The PDK used here is IHP SG13G2 with a modified .lib file: the timing, capacitance and power values were changed, while the .lef, .gds and wire RC files are unchanged. All results below are for the modified .lib, and differ from what the original PDK gives.

## src/rtl/dcache_pkg.sv

```systemverilog
// Shared definitions for the direct-mapped data cache: FSM encoding and
// address-field width helpers.
package dcache_pkg;

  typedef enum logic [1:0] {
    StIdle  = 2'd0,
    StFill  = 2'd1,
    StWrite = 2'd2
  } state_e;

  // Word-offset field width inside a line.
  function automatic int unsigned off_w(input int unsigned words);
    return $clog2(words);
  endfunction

  // Line-index field width.
  function automatic int unsigned idx_w(input int unsigned lines);
    return $clog2(lines);
  endfunction

  // Tag width: whatever remains above index, offset and the byte bits.
  function automatic int unsigned tag_w(input int unsigned addr_w, input int unsigned lines,
                                        input int unsigned words);
    return addr_w - idx_w(lines) - off_w(words) - 2;
  endfunction

endpackage

```

## src/rtl/dcache_tag_array.sv

```systemverilog
// Valid bits and tags for the direct-mapped cache. Combinational lookup,
// one write port, and a whole-array invalidate that wins over a write.
module dcache_tag_array
  import dcache_pkg::*;
#(
  parameter int unsigned LINES = 16,
  parameter int unsigned TAG_W = 26
) (
  input  logic                     clk,
  input  logic                     reset,
  input  logic [idx_w(LINES)-1:0]  lookup_idx,
  output logic                     lookup_valid,
  output logic [TAG_W-1:0]         lookup_tag,
  input  logic                     wr_en,
  input  logic [idx_w(LINES)-1:0]  wr_idx,
  input  logic [TAG_W-1:0]         wr_tag,
  input  logic                     inv_all
);

  logic [LINES-1:0] valid_q;
  logic [TAG_W-1:0] tag_q [LINES];

  // Valid bits: invalidate beats a simultaneous line install.
  always_ff @(posedge clk) begin
    if (reset) begin
      valid_q <= '0;
    end else if (inv_all) begin
      valid_q <= '0;
    end else if (wr_en) begin
      valid_q[wr_idx] <= 1'b1;
    end
  end

  // Tag storage is not reset; validity alone qualifies it.
  always_ff @(posedge clk) begin
    if (wr_en) begin
      tag_q[wr_idx] <= wr_tag;
    end
  end

  assign lookup_valid = valid_q[lookup_idx];
  assign lookup_tag   = tag_q[lookup_idx];

endmodule

```

## src/rtl/dcache_dm.sv

```systemverilog
// Blocking direct-mapped write-through, no-write-allocate data cache.
// Read hits complete in the same cycle; misses fill a whole line over a
// req/ack handshake, and every store waits for the memory ack.
module dcache_dm
  import dcache_pkg::*;
#(
  parameter int unsigned ADDR_W = 32,
  parameter int unsigned DATA_W = 32,
  parameter int unsigned LINES  = 16,
  parameter int unsigned WORDS  = 4,
  parameter int unsigned CNT_W  = 16
) (
  input  logic              clk,
  input  logic              reset,
  input  logic              cpu_rd,
  input  logic              cpu_wr,
  input  logic [ADDR_W-1:0] cpu_addr,
  input  logic [DATA_W-1:0] cpu_wdata,
  output logic [DATA_W-1:0] cpu_rdata,
  output logic              stall,
  input  logic              inv_all,
  output logic              mem_req,
  output logic              mem_we,
  output logic [ADDR_W-1:0] mem_addr,
  output logic [DATA_W-1:0] mem_wdata,
  input  logic              mem_ack,
  input  logic [DATA_W-1:0] mem_rdata,
  output logic [CNT_W-1:0]  hit_cnt,
  output logic [CNT_W-1:0]  miss_cnt
);

  localparam int unsigned OFF_W  = off_w(WORDS);
  localparam int unsigned OFF_WS = (OFF_W > 0) ? OFF_W : 1;  // keeps counters non-empty
  localparam int unsigned IDX_W  = idx_w(LINES);
  localparam int unsigned TAG_W  = tag_w(ADDR_W, LINES, WORDS);

  // Address split (pipeline holds cpu_addr stable while stalled).
  logic [OFF_WS-1:0] off;
  logic [IDX_W-1:0]  idx;
  logic [TAG_W-1:0]  tag;

  assign off = (OFF_W == 0) ? '0 : OFF_WS'(cpu_addr >> 2);
  assign idx = IDX_W'(cpu_addr >> (2 + OFF_W));
  assign tag = TAG_W'(cpu_addr >> (2 + OFF_W + IDX_W));

  state_e            state_q, state_d;
  logic [OFF_WS-1:0] fill_cnt_q, fill_cnt_d;
  logic              inv_pend_q, inv_pend_d;
  logic [CNT_W-1:0]  hit_cnt_q, miss_cnt_q;
  logic [DATA_W-1:0] data_q [LINES][WORDS];

  logic              line_valid;
  logic [TAG_W-1:0]  line_tag;
  logic              line_match, rd_hit, fill_last;
  logic              tag_wr, tag_clr, data_fill_we, data_wr_we, cnt_hit, cnt_miss;
  logic [ADDR_W-1:0] word_addr, fill_addr;

  dcache_tag_array #(
    .LINES (LINES),
    .TAG_W (TAG_W)
  ) u_tags (
    .clk          (clk),
    .reset        (reset),
    .lookup_idx   (idx),
    .lookup_valid (line_valid),
    .lookup_tag   (line_tag),
    .wr_en        (tag_wr),
    .wr_idx       (idx),
    .wr_tag       (tag),
    .inv_all      (tag_clr)
  );

  assign line_match = line_valid && (line_tag == tag);
  // An invalidate in the same cycle turns a would-be hit into a miss.
  assign rd_hit     = line_match && !inv_all;
  assign fill_last  = (fill_cnt_q == OFF_WS'(WORDS - 1));
  assign word_addr  = cpu_addr & ~ADDR_W'(3);
  assign fill_addr  = (cpu_addr & ~ADDR_W'(WORDS * 4 - 1)) | (ADDR_W'(fill_cnt_q) << 2);

  // FSM, fill counter and deferred-invalidate flag.
  always_ff @(posedge clk) begin
    if (reset) begin
      state_q    <= StIdle;
      fill_cnt_q <= '0;
      inv_pend_q <= 1'b0;
    end else begin
      state_q    <= state_d;
      fill_cnt_q <= fill_cnt_d;
      inv_pend_q <= inv_pend_d;
    end
  end

  // Statistics counters, wrapping naturally.
  always_ff @(posedge clk) begin
    if (reset) begin
      hit_cnt_q  <= '0;
      miss_cnt_q <= '0;
    end else begin
      if (cnt_hit)  hit_cnt_q  <= hit_cnt_q + 1'b1;
      if (cnt_miss) miss_cnt_q <= miss_cnt_q + 1'b1;
    end
  end

  // Line data: fill words from memory, or patch a resident word on a store.
  always_ff @(posedge clk) begin
    if (data_fill_we) begin
      data_q[idx][fill_cnt_q] <= mem_rdata;
    end else if (data_wr_we) begin
      data_q[idx][off] <= cpu_wdata;
    end
  end

  // Next-state, handshake outputs and array/counter strobes.
  always_comb begin
    state_d      = state_q;
    fill_cnt_d   = fill_cnt_q;
    inv_pend_d   = inv_pend_q;
    tag_wr       = 1'b0;
    tag_clr      = 1'b0;
    data_fill_we = 1'b0;
    data_wr_we   = 1'b0;
    cnt_hit      = 1'b0;
    cnt_miss     = 1'b0;
    stall        = 1'b0;
    mem_req      = 1'b0;
    mem_we       = 1'b0;
    mem_addr     = word_addr;
    mem_wdata    = cpu_wdata;
    // Reset aborts any transaction immediately; nothing is driven or written.
    if (!reset) begin
      case (state_q)
        StIdle: begin
          tag_clr = inv_all;
          if (cpu_wr) begin
            stall   = 1'b1;
            state_d = StWrite;
          end else if (cpu_rd) begin
            if (rd_hit) begin
              cnt_hit = 1'b1;
            end else begin
              stall      = 1'b1;
              cnt_miss   = 1'b1;
              fill_cnt_d = '0;
              state_d    = StFill;
            end
          end
        end
        StFill: begin
          stall    = 1'b1;
          mem_req  = 1'b1;
          mem_addr = fill_addr;
          if (inv_all) inv_pend_d = 1'b1;
          if (mem_ack) begin
            data_fill_we = 1'b1;
            fill_cnt_d   = fill_cnt_q + 1'b1;
            if (fill_last) begin
              tag_wr     = 1'b1;
              // A deferred invalidate also drops the line just installed.
              tag_clr    = inv_pend_q || inv_all;
              inv_pend_d = 1'b0;
              state_d    = StIdle;
            end
          end
        end
        StWrite: begin
          mem_req = 1'b1;
          mem_we  = 1'b1;
          stall   = !mem_ack;
          if (inv_all) inv_pend_d = 1'b1;
          if (mem_ack) begin
            data_wr_we = line_match;
            tag_clr    = inv_pend_q || inv_all;
            inv_pend_d = 1'b0;
            state_d    = StIdle;
          end
        end
        default: state_d = StIdle;
      endcase
    end
  end

  assign cpu_rdata = reset ? '0 : data_q[idx][off];
  assign hit_cnt   = hit_cnt_q;
  assign miss_cnt  = miss_cnt_q;

endmodule

```

## config.mk

```make
export PLATFORM = ihp-sg13g2
export DESIGN_NAME = dcache_dm
export DESIGN_NICKNAME = d
export VERILOG_FILES = /design/src/rtl/dcache_pkg.sv /design/src/rtl/dcache_tag_array.sv /design/src/rtl/dcache_dm.sv
export SDC_FILE = /design/constraint.sdc
export NUM_CORES = 2
export LEC_CHECK = 0
export BUFFER_PORTS_ARGS = -buffer_cell sg13g2_buf_2
export CAP_MARGIN = 40
export CORE_ASPECT_RATIO = 0.9
export CORE_UTILIZATION = 34
export CTS_BUF_LIST = sg13g2_buf_4
export CTS_CLUSTER_SIZE = 4
export DETAILED_ROUTE_END_ITERATION = 8
export LIB_FILES = /design/modified/sg13g2_stdcell_typ_1p20V_25C.lib
export PLACE_DENSITY = 0.6
export SYNTH_ARGS = -nofsm -noshare
export SYNTH_HDL_FRONTEND = slang
export SYNTH_SLANG_ARGS = --single-unit
```

## constraint.sdc

```tcl
create_clock -name clk -period 3 [get_ports clk]
set_clock_uncertainty 0.2 [all_clocks]
set_input_delay 0.75 -clock clk [delete_from_list [all_inputs] [get_ports clk]]
set_output_delay 0.75 -clock clk [all_outputs]
set_load 0.005 [all_outputs]
```

## ihp-sg13g2_excerpts/config.mk

```make
# Excerpt of ihp-sg13g2/config.mk
# The design's config.mk overrides what is set with ?=.
export DONT_USE_CELLS += \
sg13g2_lgcp_1 \
sg13g2_sighold \
sg13g2_slgcp_1 \
sg13g2_dfrbp_2
export IO_PLACER_V ?= Metal2
export IO_PLACER_H ?= Metal3
export CORE_MARGIN ?= 17.5
export PLACE_DENSITY ?= 0.65
export MIN_ROUTING_LAYER    ?= Metal2
export MAX_ROUTING_LAYER    ?= Metal5
```

## ihp-sg13g2_excerpts/tech.lef

```lef
# Excerpt of ihp-sg13g2/lef/sg13g2_tech.lef
LAYER Metal2
  TYPE ROUTING ;
  DIRECTION VERTICAL ;
  PITCH 0.48 ;
  WIDTH 0.20 ;
END Metal2
LAYER Metal3
  TYPE ROUTING ;
  DIRECTION HORIZONTAL ;
  PITCH 0.42 ;
  WIDTH 0.20 ;
END Metal3
LAYER Metal4
  TYPE ROUTING ;
  DIRECTION VERTICAL ;
  PITCH 0.48 ;
  WIDTH 0.20 ;
END Metal4
LAYER Metal5
  TYPE ROUTING ;
  DIRECTION HORIZONTAL ;
  PITCH 0.42 ;
  WIDTH 0.20 ;
END Metal5
# Excerpt of ihp-sg13g2/lef/sg13g2_stdcell.lef
SITE CoreSite
  CLASS CORE ;
  SIZE 0.48 BY 3.78 ;
END CoreSite
```

## ihp-sg13g2_excerpts/setRC.tcl

```tcl
# Excerpt of ihp-sg13g2/setRC.tcl
# kohm/um and pF/um, for estimates until the routed wires are extracted.
set_layer_rc -layer Metal2 -resistance 2.53519E-03 -capacitance 1.69121E-04
set_layer_rc -layer Metal3 -resistance 1.54329E-03 -capacitance 1.82832E-04
set_layer_rc -layer Metal4 -resistance 6.31424E-04 -capacitance 1.66454E-04
set_layer_rc -layer Metal5 -resistance 6.84051E-04 -capacitance 8.57431E-05
set_wire_rc -signal -resistance 2.07259E-03 -capacitance 1.73072E-04
set_wire_rc -clock -resistance 2.48603E-03 -capacitance 1.44812E-04
```

## ihp-sg13g2_excerpts/modified/cells.lib

```liberty
/* modified .lib (not the original values) */
/* An excerpt, not the whole library; the values are the modified ones that the flow read. Cells:
   for some kinds of gate, the type with the most instances after synthesis. It also covers part of
   the worst setup path after layout. Delay tables are given for some arcs of that path, cut to the
   rows and columns near its slews and loads. Where several tables fit an arc's edges, the slowest
   sets its delay; tables that set no delay on this path are left out. The other tables are samples,
   cut to their first index points. Everything else is left out. */
/* /design/modified/sg13g2_stdcell_typ_1p20V_25C.lib (modified) */
library (sg13g2_stdcell_typ_1p20V_25C) {
  delay_model : table_lookup;
  capacitive_load_unit (1,pf);
  leakage_power_unit : "1pW";
  time_unit : "1ns";
  voltage_unit : "1V";
  input_threshold_pct_fall : 50;
  input_threshold_pct_rise : 50;
  nom_voltage : 1.2;
  output_threshold_pct_fall : 50;
  output_threshold_pct_rise : 50;
  slew_lower_threshold_pct_fall : 20;
  slew_lower_threshold_pct_rise : 20;
  slew_upper_threshold_pct_fall : 80;
  slew_upper_threshold_pct_rise : 80;
  power_lut_template (POWER_7x7ds1) {
    variable_1 : input_transition_time;
    variable_2 : total_output_net_capacitance;
  }
  lu_table_template (TIMING_DELAY_7x7ds1) {
    variable_1 : input_net_transition;
    variable_2 : total_output_net_capacitance;
  }
  power_lut_template (passive_POWER_7x1ds1) {
    variable_1 : input_transition_time;
  }
  cell (sg13g2_a221oi_1) {
    area : 14.5152;
    pin (Y) {
      direction : "output";
      function : "!((A1*A2)+(B1*B2)+C1)";
      max_capacitance : 0.3;
      timing () {
        related_pin : "B2";
        timing_sense : negative_unate;
        timing_type : combinational;
        when : "(A1 * !A2 * B1 * !C1)";
        cell_fall (TIMING_DELAY_7x7ds1) {
          index_1 ("0.0186, 0.0966, 0.174");
          index_2 ("0.001, 0.0234, 0.039");
          values ( \
            "0.0319275, 0.0925165, 0.133729", \
            "0.0512044, 0.116557, 0.158091", \
            "0.064272, 0.137425, 0.180516" \
          );
        }
      }
    }
    pin (A1) {
      direction : "input";
      capacitance : 0.00293688;
      rise_capacitance : 0.00291184;
      fall_capacitance : 0.00296193;
    }
    pin (A2) {
      direction : "input";
      capacitance : 0.00297245;
      rise_capacitance : 0.00302025;
      fall_capacitance : 0.00292465;
    }
    pin (B1) {
      direction : "input";
      capacitance : 0.00289528;
      rise_capacitance : 0.00288705;
      fall_capacitance : 0.00290352;
    }
    pin (B2) {
      direction : "input";
      capacitance : 0.00299038;
      rise_capacitance : 0.0030544;
      fall_capacitance : 0.00292638;
    }
    pin (C1) {
      direction : "input";
      capacitance : 0.00282734;
      rise_capacitance : 0.00290404;
      fall_capacitance : 0.00275065;
    }
  }
  cell (sg13g2_a22oi_1) {
    area : 10.8486;
    cell_leakage_power : 127.756;
    pin (Y) {
      direction : "output";
      function : "!((A1*A2)+(B1*B2))";
      max_capacitance : 0.3;
      internal_power () {
        related_pin : "B2";
        rise_power (POWER_7x7ds1) {
          index_1 ("0.0186, 0.0966, 0.174");
          index_2 ("0.001, 0.0234, 0.039");
          values ( \
            "0.00245076, 0.00268218, 0.00267101", \
            "0.00219997, 0.00246803, 0.00252525", \
            "0.0022496, 0.00244965, 0.00244157" \
          );
        }
      }
    }
    pin (A1) {
      direction : "input";
      capacitance : 0.00307257;
      rise_capacitance : 0.00304976;
      fall_capacitance : 0.00309538;
    }
    pin (A2) {
      direction : "input";
      capacitance : 0.00306473;
      rise_capacitance : 0.00311559;
      fall_capacitance : 0.00301389;
    }
    pin (B1) {
      direction : "input";
      capacitance : 0.00300749;
      rise_capacitance : 0.0031433;
      fall_capacitance : 0.00287169;
    }
    pin (B2) {
      direction : "input";
      capacitance : 0.00298524;
      rise_capacitance : 0.003048;
      fall_capacitance : 0.00292248;
    }
  }
  cell (sg13g2_and2_1) {
    area : 9.072;
    cell_leakage_power : 132.106;
    pin (X) {
      direction : "output";
      function : "(A*B)";
      max_capacitance : 0.3;
      timing () {
        related_pin : "A";
        timing_sense : positive_unate;
        timing_type : combinational;
        cell_rise (TIMING_DELAY_7x7ds1) {
          index_1 ("0.0186, 0.0966");
          index_2 ("0.001, 0.0234");
          values ( \
            "0.0550269, 0.112118", \
            "0.0817444, 0.139643" \
          );
        }
      }
    }
    pin (A) {
      direction : "input";
      capacitance : 0.00340703;
      rise_capacitance : 0.00340946;
      fall_capacitance : 0.00340459;
    }
    pin (B) {
      direction : "input";
      capacitance : 0.0033984;
      rise_capacitance : 0.00346993;
      fall_capacitance : 0.00332687;
    }
  }
  cell (sg13g2_buf_1) {
    area : 7.2576;
    cell_leakage_power : 76.1187;
    pin (X) {
      direction : "output";
      function : "A";
      max_capacitance : 0.3;
      timing () {
        related_pin : "A";
        timing_sense : positive_unate;
        timing_type : combinational;
        cell_fall (TIMING_DELAY_7x7ds1) {
          index_1 ("0.0186, 0.0966, 0.174");
          index_2 ("0.001, 0.0234");
          values ( \
            "0.0400507, 0.0819972", \
            "0.0649658, 0.108023", \
            "0.08012, 0.124233" \
          );
        }
      }
    }
    pin (A) {
      direction : "input";
      capacitance : 0.0026029;
      rise_capacitance : 0.00263664;
      fall_capacitance : 0.00256916;
    }
  }
  cell (sg13g2_dfrbpq_1) {
    area : 48.9888;
    cell_leakage_power : 719.828;
    pin (Q) {
      direction : "output";
      function : "IQ";
      max_capacitance : 0.3;
      timing () {
        related_pin : "CLK";
        timing_sense : non_unate;
        timing_type : rising_edge;
        cell_rise (TIMING_DELAY_7x7ds1) {
          index_1 ("0.0186, 0.0966");
          index_2 ("0.001, 0.0234");
          values ( \
            "0.12505, 0.177245", \
            "0.155106, 0.207762" \
          );
        }
      }
    }
    pin (CLK) {
      direction : "input";
      capacitance : 0.00382216;
      rise_capacitance : 0.0040977;
      fall_capacitance : 0.00350069;
      internal_power () {
        rise_power (passive_POWER_7x1ds1) {
          index_1 ("0.0186, 0.0966, 0.174");
          values ( \
            "0.0113782, 0.0109803, 0.0110075" \
          );
        }
      }
    }
    pin (D) {
      direction : "input";
      capacitance : 0.00195908;
      rise_capacitance : 0.00194515;
      fall_capacitance : 0.00197301;
    }
    pin (RESET_B) {
      direction : "input";
      capacitance : 0.00701959;
      rise_capacitance : 0.00703329;
      fall_capacitance : 0.00700816;
    }
    ff (IQ,IQN) {
      clear : "RESET_B'";
      clocked_on : "CLK";
      next_state : "D";
    }
  }
  cell (sg13g2_inv_1) {
    area : 5.4432;
    cell_leakage_power : 64.8933;
    pin (Y) {
      direction : "output";
      function : "!(A)";
      max_capacitance : 0.3;
      timing () {
        related_pin : "A";
        timing_sense : negative_unate;
        timing_type : combinational;
        cell_rise (TIMING_DELAY_7x7ds1) {
          index_1 ("0.0186, 0.0966");
          index_2 ("0.001, 0.0234, 0.039");
          values ( \
            "0.0148066, 0.0611258, 0.0922586", \
            "0.02868, 0.0917129, 0.124086" \
          );
        }
      }
    }
    pin (A) {
      direction : "input";
      capacitance : 0.00332624;
      rise_capacitance : 0.00338627;
      fall_capacitance : 0.00326622;
    }
  }
  cell (sg13g2_mux4_1) {
    area : 38.1024;
    cell_leakage_power : 334.782;
    pin (X) {
      direction : "output";
      function : "(A0*(!S0*!S1))+(A1*(S0*!S1))+(A2*(!S0*S1))+(A3*(S0*S1))";
      max_capacitance : 0.3;
      timing () {
        related_pin : "S0";
        timing_sense : negative_unate;
        timing_type : combinational;
        when : "(A2 * !A3 * S1)";
        cell_rise (TIMING_DELAY_7x7ds1) {
          index_1 ("0.0186, 0.0966");
          index_2 ("0.001, 0.0234, 0.039");
          values ( \
            "0.126561, 0.184609, 0.217088", \
            "0.153418, 0.211701, 0.243996" \
          );
        }
      }
      internal_power () {
        related_pin : "S1";
        rise_power (POWER_7x7ds1) {
          index_1 ("0.0186, 0.0966, 0.174");
          index_2 ("0.001, 0.0234");
          values ( \
            "0.00765956, 0.00796774", \
            "0.00796177, 0.00833504", \
            "0.00824187, 0.0085242" \
          );
        }
      }
    }
    pin (A0) {
      direction : "input";
      capacitance : 0.00342235;
      rise_capacitance : 0.00347583;
      fall_capacitance : 0.00336887;
    }
    pin (A1) {
      direction : "input";
      capacitance : 0.00339448;
      rise_capacitance : 0.00344468;
      fall_capacitance : 0.0033443;
    }
    pin (A2) {
      direction : "input";
      capacitance : 0.00342069;
      rise_capacitance : 0.00347204;
      fall_capacitance : 0.00336934;
    }
    pin (A3) {
      direction : "input";
      capacitance : 0.00349666;
      rise_capacitance : 0.00354657;
      fall_capacitance : 0.00344673;
    }
    pin (S0) {
      direction : "input";
      capacitance : 0.010146;
      rise_capacitance : 0.0120917;
      fall_capacitance : 0.00820029;
    }
    pin (S1) {
      direction : "input";
      capacitance : 0.0061722;
      rise_capacitance : 0.00624016;
      fall_capacitance : 0.00610424;
    }
  }
  cell (sg13g2_nand2b_1) {
    area : 9.072;
    cell_leakage_power : 128.618;
    pin (Y) {
      direction : "output";
      function : "!(!A_N*B)";
      max_capacitance : 0.3;
    }
    pin (A_N) {
      direction : "input";
      capacitance : 0.00255609;
      rise_capacitance : 0.00259019;
      fall_capacitance : 0.00252198;
    }
    pin (B) {
      direction : "input";
      capacitance : 0.00344892;
      rise_capacitance : 0.00358383;
      fall_capacitance : 0.00331403;
    }
  }
  cell (sg13g2_nand3_1) {
    area : 9.072;
    pin (Y) {
      direction : "output";
      function : "!(A*B*C)";
      max_capacitance : 0.3;
      timing () {
        related_pin : "B";
        timing_sense : negative_unate;
        timing_type : combinational;
        cell_fall (TIMING_DELAY_7x7ds1) {
          index_1 ("0.0186, 0.0966");
          index_2 ("0.001, 0.0234");
          values ( \
            "0.0618452, 0.218826", \
            "0.091989, 0.258755" \
          );
        }
      }
    }
    pin (A) {
      direction : "input";
      capacitance : 0.00328294;
      rise_capacitance : 0.00332394;
      fall_capacitance : 0.00324193;
    }
    pin (B) {
      direction : "input";
      capacitance : 0.00343082;
      rise_capacitance : 0.003551;
      fall_capacitance : 0.00331064;
    }
    pin (C) {
      direction : "input";
      capacitance : 0.00339625;
      rise_capacitance : 0.00353428;
      fall_capacitance : 0.00325822;
    }
  }
  cell (sg13g2_nor2_1) {
    area : 7.2576;
    cell_leakage_power : 105.313;
    pin (Y) {
      direction : "output";
      function : "!(A+B)";
      max_capacitance : 0.3;
    }
    pin (A) {
      direction : "input";
      capacitance : 0.0035576;
      rise_capacitance : 0.00352425;
      fall_capacitance : 0.00359094;
    }
    pin (B) {
      direction : "input";
      capacitance : 0.0034153;
      rise_capacitance : 0.00350154;
      fall_capacitance : 0.00332905;
    }
  }
  cell (sg13g2_nor4_2) {
    area : 21.7728;
    pin (Y) {
      direction : "output";
      function : "!(A+B+C+D)";
      max_capacitance : 0.6;
      timing () {
        related_pin : "C";
        timing_sense : negative_unate;
        timing_type : combinational;
        cell_rise (TIMING_DELAY_7x7ds1) {
          index_1 ("0.0186, 0.0966, 0.174");
          index_2 ("0.001, 0.0468, 0.078");
          values ( \
            "0.0750215, 0.300535, 0.451777", \
            "0.0944353, 0.321956, 0.473656", \
            "0.107486, 0.341872, 0.493768" \
          );
        }
      }
    }
    pin (A) {
      direction : "input";
      capacitance : 0.00673789;
      rise_capacitance : 0.00666005;
      fall_capacitance : 0.00681572;
    }
    pin (B) {
      direction : "input";
      capacitance : 0.00668908;
      rise_capacitance : 0.00666878;
      fall_capacitance : 0.00670936;
    }
    pin (C) {
      direction : "input";
      capacitance : 0.00663631;
      rise_capacitance : 0.00666918;
      fall_capacitance : 0.00660344;
    }
    pin (D) {
      direction : "input";
      capacitance : 0.00647474;
      rise_capacitance : 0.00669086;
      fall_capacitance : 0.00625863;
    }
  }
  cell (sg13g2_o21ai_1) {
    area : 9.072;
    cell_leakage_power : 176.03;
    pin (Y) {
      direction : "output";
      function : "!((A1+A2)*B1)";
      max_capacitance : 0.3;
      timing () {
        related_pin : "A1";
        timing_sense : negative_unate;
        timing_type : combinational;
        cell_rise (TIMING_DELAY_7x7ds1) {
          index_1 ("0.0186, 0.0966");
          index_2 ("0.001, 0.0234, 0.039");
          values ( \
            "0.0568153, 0.190083, 0.281336", \
            "0.0810461, 0.217627, 0.309121" \
          );
        }
      }
    }
    pin (A1) {
      direction : "input";
      capacitance : 0.0043493;
      rise_capacitance : 0.00446879;
      fall_capacitance : 0.00422981;
    }
    pin (A2) {
      direction : "input";
      capacitance : 0.00430937;
      rise_capacitance : 0.00455053;
      fall_capacitance : 0.00406822;
    }
    pin (B1) {
      direction : "input";
      capacitance : 0.00414042;
      rise_capacitance : 0.00425651;
      fall_capacitance : 0.00402434;
    }
  }
  cell (sg13g2_or2_1) {
    area : 9.072;
    cell_leakage_power : 78.1286;
    pin (X) {
      direction : "output";
      function : "(A+B)";
      max_capacitance : 0.3;
      timing () {
        related_pin : "B";
        timing_sense : positive_unate;
        timing_type : combinational;
        cell_rise (TIMING_DELAY_7x7ds1) {
          index_1 ("0.0186, 0.0966");
          index_2 ("0.001, 0.0234");
          values ( \
            "0.0412307, 0.0930746", \
            "0.068228, 0.120623" \
          );
        }
      }
    }
    pin (A) {
      direction : "input";
      capacitance : 0.00316;
      rise_capacitance : 0.0031479;
      fall_capacitance : 0.00317208;
    }
    pin (B) {
      direction : "input";
      capacitance : 0.00294031;
      rise_capacitance : 0.00300667;
      fall_capacitance : 0.00287395;
    }
  }
  cell (sg13g2_tiehi) {
    area : 7.2576;
    cell_leakage_power : 59.8081;
    pin (L_HI) {
      direction : "output";
      function : "1";
    }
  }
  cell (sg13g2_xnor2_1) {
    area : 14.5152;
    cell_leakage_power : 206.453;
    pin (Y) {
      direction : "output";
      function : "!(A^B)";
      max_capacitance : 0.3;
      timing () {
        related_pin : "A";
        timing_sense : non_unate;
        timing_type : combinational;
        cell_rise (TIMING_DELAY_7x7ds1) {
          index_1 ("0.0186, 0.0966");
          index_2 ("0.001, 0.0234, 0.039");
          values ( \
            "0.0625555, 0.214377, 0.317799", \
            "0.0942285, 0.25137, 0.355211" \
          );
        }
      }
    }
    pin (A) {
      direction : "input";
      capacitance : 0.00601532;
      rise_capacitance : 0.00605083;
      fall_capacitance : 0.0059798;
    }
    pin (B) {
      direction : "input";
      capacitance : 0.00544449;
      rise_capacitance : 0.00546728;
      fall_capacitance : 0.0054217;
    }
  }
}
```

The following results are with the modified .lib, not the original.
; Yosys cells after proc, flatten, opt, wreduce, memory -nomap -nowiden
; Memory sizes are Yosys's and may differ from the RTL's.
; Index checks and enable logic that the tools add are counted.
[word_totals]
register_bits = 53
ramBits = 2432
input_bits = 102
elab_cells = 374
n_memories = 2
out_inout_bits = 131
[memory_table]
columns = name, depth, width, rd, rd_clocked_by_memory_dff, wr, line
row1 = data_q, 16, 128, 1, 0, 1, dcache_dm.sv:50  ; logic [DATA_W-1:0] data_q [LINES][WORDS];
row2 = u_tags.tag_q, 16, 24, 1, 0, 1, dcache_tag_array.sv:21  ; logic [TAG_W-1:0] tag_q [LINES];
[op_classes]
n_bitwise = 132
eq_ne = 12
mux = 198
n_lt_le_gt_ge = 6
reduce_logical = 15
addsub = 3
[ops]
columns = cell, count
row1 = $mux W128, 2
row2 = $mux W32, 7
row3 = $mux W1, 169
row4 = $demux W32 S2, 2
row5 = $or A1 B1 Y1, 128
row6 = $bmux W32 S2, 1
row7 = $add A16 B1 Y16 const B, 2
row8 = $or A32 B4 Y32, 1
row9 = $eq A24 B24 Y1, 1
row10 = $mux W2, 10
row11 = $or A16 B16 Y16, 1
row12 = $ne A2 B2 Y1 const B, 6
row13 = $reduce_and A5 Y1, 2
row14 = $ge A3 B3 Y1 const B, 2
row15 = $lt A3 B1 Y1 const B, 2
row16 = $ne A3 B3 Y1 const B, 2
row17 = $not A2 Y3, 2
row18 = $pmux W1 S3, 2
row19 = $pmux W2 S3, 1
row20 = $logic_and A1 B1 Y1, 5
row21 = $lt A4 B5 Y1 const B, 1
row22 = $bmux W1 S4, 1
row23 = $demux W1 S4, 1
row24 = $eq A2 B2 Y1 const B, 2
row25 = other kinds (10), 13

; Depth between registers and ports, before layout
[logic_depth]
ltp_word = 10
depth_mapped = 20

; By module
; Synthesis repeated with hierarchy kept, for this count alone.
[hier_totals]
cells_unflattened = 15138
area_unflattened_um2 = 263984.0
[modules_own_cells]
columns = mod, cells_per_inst, seq_area_each_um2, instances, area_per_inst_um2
row1 = dcache_dm, 13959, 102141.6, 1, 230131.0
row2 = dcache_tag_array, 1179, 19595.5, 1, 33853.0

; Least setup slack after synthesis
; OpenSTA, ideal clock, no wires.
[synth_timing]
kind = input to output
start = input cpu_addr[7]
end = output cpu_rdata[11]
arrival_ns = 2.189
slack_ns = -0.139
n_path_buf = 6
path_stages = 10
required_ns = 2.050
cell_sequence = buf_8 -> buf_4 -> inv_1 -> buf_2 -> buf_1 -> buf_1 -> buf_1 -> mux4_1 -> mux4_1 -> and2_1
[synth_via]
elab_chain_len = 5
[synth_rtl]
columns = element, line
row1 = start: declaration, dcache_dm.sv:17  ; input logic [ADDR_W-1:0] cpu_addr,
row2 = $mem_v2 Z16 W128, --
row3 = $bmux W32 S2, dcache_dm.sv:182  ; assign cpu_rdata = reset ? '0 : data_q[idx][off];
row4 = $mux W32 (implied by the code) (2 in a row), dcache_dm.sv:182
row5 = $mux W32, dcache_dm.sv:182
row6 = end: declaration, dcache_dm.sv:19  ; output logic [DATA_W-1:0] cpu_rdata,
; No other way between the ends. The select of a mux whose other input is x is not followed.

; Worst setup path in the final report
[layout_timing]
start = input cpu_addr[7]
end = output stall
[layout_via]
elab_chain_len = 9
elab_cells_between_ends = 11
classes_between = eq/ne (1) / mux (7) / reduce/logical (2) / memory (1)
[layout_rtl]
columns = element, line
row1 = $mem_v2 Z16 W24 or $bmux W1 S4 (tied branches), --
row2 = $eq A24 B24 Y1 or $mux W1 (tied branches), "dcache_dm.sv:73, dcache_tag_array.sv:41"
row3 = $logic_and A1 B1 Y1 (*), dcache_dm.sv:73  ; assign line_match = line_valid && (line_tag == tag);
row4 = $logic_and A1 B1 Y1 (*), dcache_dm.sv:75  ; assign rd_hit = line_match && !inv_all;
row5 = $mux W1 (*), dcache_dm.sv:138  ; if (rd_hit) begin
row6 = $mux W1 (*), dcache_dm.sv:137  ; end else if (cpu_rd) begin
row7 = $mux W1 (*), dcache_dm.sv:134  ; if (cpu_wr) begin
row8 = $pmux W1 S3 (*), dcache_dm.sv:131  ; case (state_q)
row9 = $mux W1 (*), dcache_dm.sv:130  ; if (!reset) begin
row10 = end: declaration, dcache_dm.sv:20  ; output logic stall,
; Every way passes the cells marked *; elsewhere a longest branch is shown, timed or not. The select of a mux whose other input is x is not followed.

; Use of the excerpt's cells after synthesis
[synth_cell_usage]
columns = cell_type, count, area_um2
row1 = dfrbpq_1, 2485, 121737.2
row2 = inv_1, 2077, 11305.5
row3 = a22oi_1, 2058, 22326.4
row4 = mux4_1, 748, 28500.6
row5 = buf_1, 632, 4586.8
row6 = nand2b_1, 163, 1478.7
row7 = o21ai_1, 159, 1442.4
row8 = nor2_1, 119, 863.7
row9 = and2_1, 43, 390.1
row10 = nand3_1, 39, 353.8
row11 = xnor2_1, 27, 391.9
row12 = or2_1, 11, 99.8
row13 = a221oi_1, 8, 116.1
row14 = nor4_2, 1, 21.8
row15 = tiehi, 1, 7.3
row16 = types not in the excerpt (22), 1378, 21103.3
row17 = all cells, 9949, 214725.4

; Slew, load and delay along the final worst setup path
; With extracted wires. A load is pins plus wire; the timer also models wire resistance, so a delay can differ from the table's value at that load.
[layout_launch]
kind = input to output
port_arrival_ns = 0.7500
[layout_arcs]
columns = cell_type, arc, edges, input_wire_delay_ns, in_slew_ns, load_pF, arc_delay_ns
row1 = buf_16, A -> X, fall -> fall, 0.0003, 0.0005, 0.0468, 0.0468
row2 = buf_16, A -> X, fall -> fall, 0.0036, 0.0186, 0.0483, 0.0539
row3 = buf_16, A -> X, fall -> fall, 0.0021, 0.0188, 0.0451, 0.0536
row4 = buf_1, A -> X, fall -> fall, 0.0016, 0.0183, 0.0200, 0.0754
row5 = buf_2, A -> X, fall -> fall, 0.0002, 0.0532, 0.0257, 0.0840
row6 = mux4_1, S0 -> X, fall -> rise, 0.0003, 0.0393, 0.0104, 0.1580
row7 = or2_1, B -> X, rise -> rise, 0.0002, 0.0444, 0.0040, 0.0572
row8 = nand4_1, B -> Y, rise -> fall, 0.0000, 0.0218, 0.0094, 0.1612
row9 = nand3_1, B -> Y, fall -> rise, 0.0001, 0.1619, 0.0063, 0.1071
row10 = nand3_1, B -> Y, rise -> fall, 0.0001, 0.0782, 0.0185, 0.2129
row11 = buf_2, A -> X, fall -> fall, 0.0006, 0.2022, 0.0086, 0.1050
row12 = nor4_2, C -> Y, fall -> rise, 0.0001, 0.0252, 0.0196, 0.1679
row13 = nand4_1, C -> Y, rise -> fall, 0.0005, 0.1771, 0.0148, 0.2792
row14 = buf_2, A -> X, fall -> fall, 0.0003, 0.2296, 0.0100, 0.1111
row15 = nand2b_1, A_N -> Y, fall -> fall, 0.0001, 0.0274, 0.0063, 0.1034
row16 = buf_1, A -> X, fall -> fall, 0.0000, 0.0644, 0.0089, 0.0697
row17 = nand2_2, A -> Y, fall -> rise, 0.0001, 0.0285, 0.0054, 0.0341
row18 = a221oi_1, B2 -> Y, rise -> fall, 0.0001, 0.0316, 0.0085, 0.0556
row19 = buf_2, A -> X, fall -> fall, 0.0002, 0.0688, 0.0075, 0.0709
[layout_path_end]
arrival_ns = 2.7676
required_ns = 2.0500
slack_ns = -0.7176

The following results are with the modified .lib, not the original.
==> metrics.cfg <==
[status]
status=finished, violations left
violations=fanout limit, setup timing

[global_route]
first_global_vias=92129
antenna_found_initial=18
grt_max_degree=17
grt_overflow_total=0
grt_pass1_wl_mm=784
grtUsageTotal_pct=10.0

[placed_design]
placed_cell_area_um2=249000
io_buffers=228
place_ws_ns=-1.05
dp.cells=13586
dp_hpwl_mm=427
gp_congestion=0.523

[sta]
rsz0062_at_grt=yes
setup_tns_ns=-64.86
tightest_slew_ns=0.524
relSlewSlack_pct=79.1
period_needed_ns=3.72
hold_viol=0
setup_viol=1356
worst_slack_ns=-0.718
drv_fanout=8
clock.fmax_mhz=269
fin_crit_sh_pct=124
slew_violations=0

[floorplan]
num_tap_cells=0
die_area_um2=689000
num_rows=199
ios=233
coreArea_um2=630000
start_util_pct=34.1
die_y_um=789
fp.dieW_um=873

[yosys]
synth_top_area_share_pct=56.7
syn_area_per_cell_um2=21.6
ys_types=37
yosysTopAreaCell=dfrbpq_1
yosysSeqAreaShare_pct=56.7
netlist_instances=9949
ys_ff_latch=2485
ys_top_cells_by_area=dfrbpq_1 57%, mux4_1 13%, a22oi_1 10%, inv_1 5.3%, mux2_1 4.1%
synth_ff_type=dfrbpq_1
yosysWarnings=1
netlist_area_um2=215000

[setup_path]
worst_setup_path_start_kind=input port
r2r_end=data_q[10][124]
endpoint=stall
crit_fanout=3
cp_data_required_time_ns=2.05
crit_arrival_ns=2.77
critical_path.startpoint=cpu_addr[7]
critPathKind=in2out
end_kind=output port
r2r_slack_ns=0.21
r2r-start=u_tags.tag_q[1][0]
reg2reg_depth=23

[routing]
wl_per_cell_um=38.4
num_vias=88916
drt_iter0_drc=5461
dr.pass1.iters=8
ant_nets=0
wirelength_mm=556
viasPerCell=6.14
drcViolationCount=0

[finish]
design_area_um2=264000
final_cells=14470
area_growth_pct=23.1
final_nets=14546
layout-drive-gt1-share_pct=17.2
fill_cells=36898

[clocking]
cts.clk_slew.worst_paths_ns=0.03
htreeDepth=7
clock_sinks=2485
worstSkewPairLatency_ns=0.58
cts_buffers=760
clock_path_buffers=4
cts_tree=built
clock_tree.root_cell=buf_4

[flow_run]
cap_violations=0

[power_and_ir_drop]
p_total_mw=63.8
peakVddDrop_mv=5.60
power_density_nw_per_um2=241
leakagePower_nw=25300

[worst_hold_path]
hold_path_class=reg2reg

timing repair:
action,CTS,global route
gates resized for setup,338,63
setup endpoints to repair,2094,2147
hold buffers,0,0
setup buffers,123,24
pin swaps,17,12
worst max-delay path, cell delays in order:
cell and delay (ns):
buf_16 0.05, buf_16 0.05, buf_16 0.05, buf_1 0.08
buf_2 0.08, mux4_1 0.16, or2_1 0.06, nand4_1 0.16
nand3_1 0.11, nand3_1 0.21, buf_2 0.11, nor4_2 0.17
nand4_1 0.28, buf_2 0.11, nand2b_1 0.10, buf_1 0.07
nand2_2 0.03, a221oi_1 0.06, buf_2 0.07
cell usage in the layout, fill, tap and decap left out, types with 62 or more instances in the layout:
master	netlist	routed
nand2b_1	163	163
a22oi_1	2058	2058
mux2_1	483	483
tiehi	1	2485
buf_1	632	814
inv_1	2077	2076
a21o_1	67	67
nor2_1	119	119
o21ai_1	159	159
buf_16	3	103
dfrbpq_1	2485	2485
buf_2	131	716
mux4_1	748	748
nand2_1	66	62
buf_4	364	1153
buf_8	121	495
report_power, final:
part | switching [mW] | internal [mW]
Clock | 10.5 | 6.88
Sequential | 0.125 | 42.6
Combinational | 1.97 | 1.61
layer usage:
layer / vias to the layer above / global-route usage (%) / routed length, µm / share of wire [%]
Metal5: - / 0.191 / 3280 / 0.59
Metal4: 71 / 0.487 / 22500 / 4.0
Metal3: 2234 / 17.0 / 258000 / 46
Metal2: 42528 / 22.8 / 272000 / 49
Metal1: 44083 / - / - / -
synth_stat cells, drive strengths merged, types with 7 or more instances:
master,number
dfrbpq,2485
inv,2078
a22oi,2058
buf,1251
mux4,748
mux2,483
nand2b,163
o21ai,159
nor2,121
a21o,67
nand2,66
and2,43
nand3,39
a21oi,33
xnor2,27
nor2b,22
nor4,19
nand4,18
nor3,13
or2,11
xor2,11
a221oi,8
or3,7
or4,7
stage by stage:
stage | hold slack, ns | utilization [%]
6_report | 0.0158 | 42.0
5_1_grt | 0.00546 | 42.0
4_1_cts | 0.0170 | 41.9
3_5_place_dp | 0.00983 | 39.5
3_3_place_gp | 0.00759 | 39.5
2_1_floorplan | 0.00151 | -
kinds of logic (layout without fill, tap and decap cells):
logic type / after synthesis / count (layout) / share of synthesized area [%]
and+or+nand+nor: 539 / 539 / 2.22
xor gates and xnor gates: 38 / 38 / 0.257
other: 2 / 2492 / 0.00676
buffers and inverters: 3329 / 5360 / 11.8
muxes: 1231 / 1231 / 17.4
AOI/OAI and AO/OA: 2325 / 2325 / 11.7
DFF: 2485 / 2485 / 56.7
cell type report:
class	instances	area [µm²]	share of cell area [%]
Multi-Input combinational cell	4133	67700	25.6
Timing Repair Buffer	2499	34100	12.9
Sequential cell	2485	122000	46.1
Clock inverter	1	7.26	0.00275
Clock buffer	782	11400	4.29
Inverter	2078	11300	4.28
Tie cell	2487	18000	6.83
Antenna cell	5	27.2	0.0103
state kept, by name (all words and copies together) (netlist names):
signal          flops
data_q           2048
fill_cnt_q          2
hit_cnt            16
inv_pend_q          1
miss_cnt           16
state_q             2
u_tags.tag_q      384
u_tags.valid_q     16
how the worst min path moves through the flow:
| stage | startpoint | endpoint | slack, ns | depth (start not counted) |
|---|---|---|---|---|
| CTS | data_q[12][71] | data_q[12][71] | 0.02 | 2 |
| floorplan | data_q[13][0] | data_q[13][0] | 0.002 | 2 |
| global placement | data_q[1][11] | data_q[1][11] | 0.008 | 2 |
| finish | data_q[12][8] | data_q[12][8] | 0.02 | 2 |
| global route | cpu_wr | state_q[1] | 0.005 | 4 |
| detailed placement | data_q[12][8] | data_q[12][8] | 0.01 | 2 |
Power figures use the tool's default switching activity.
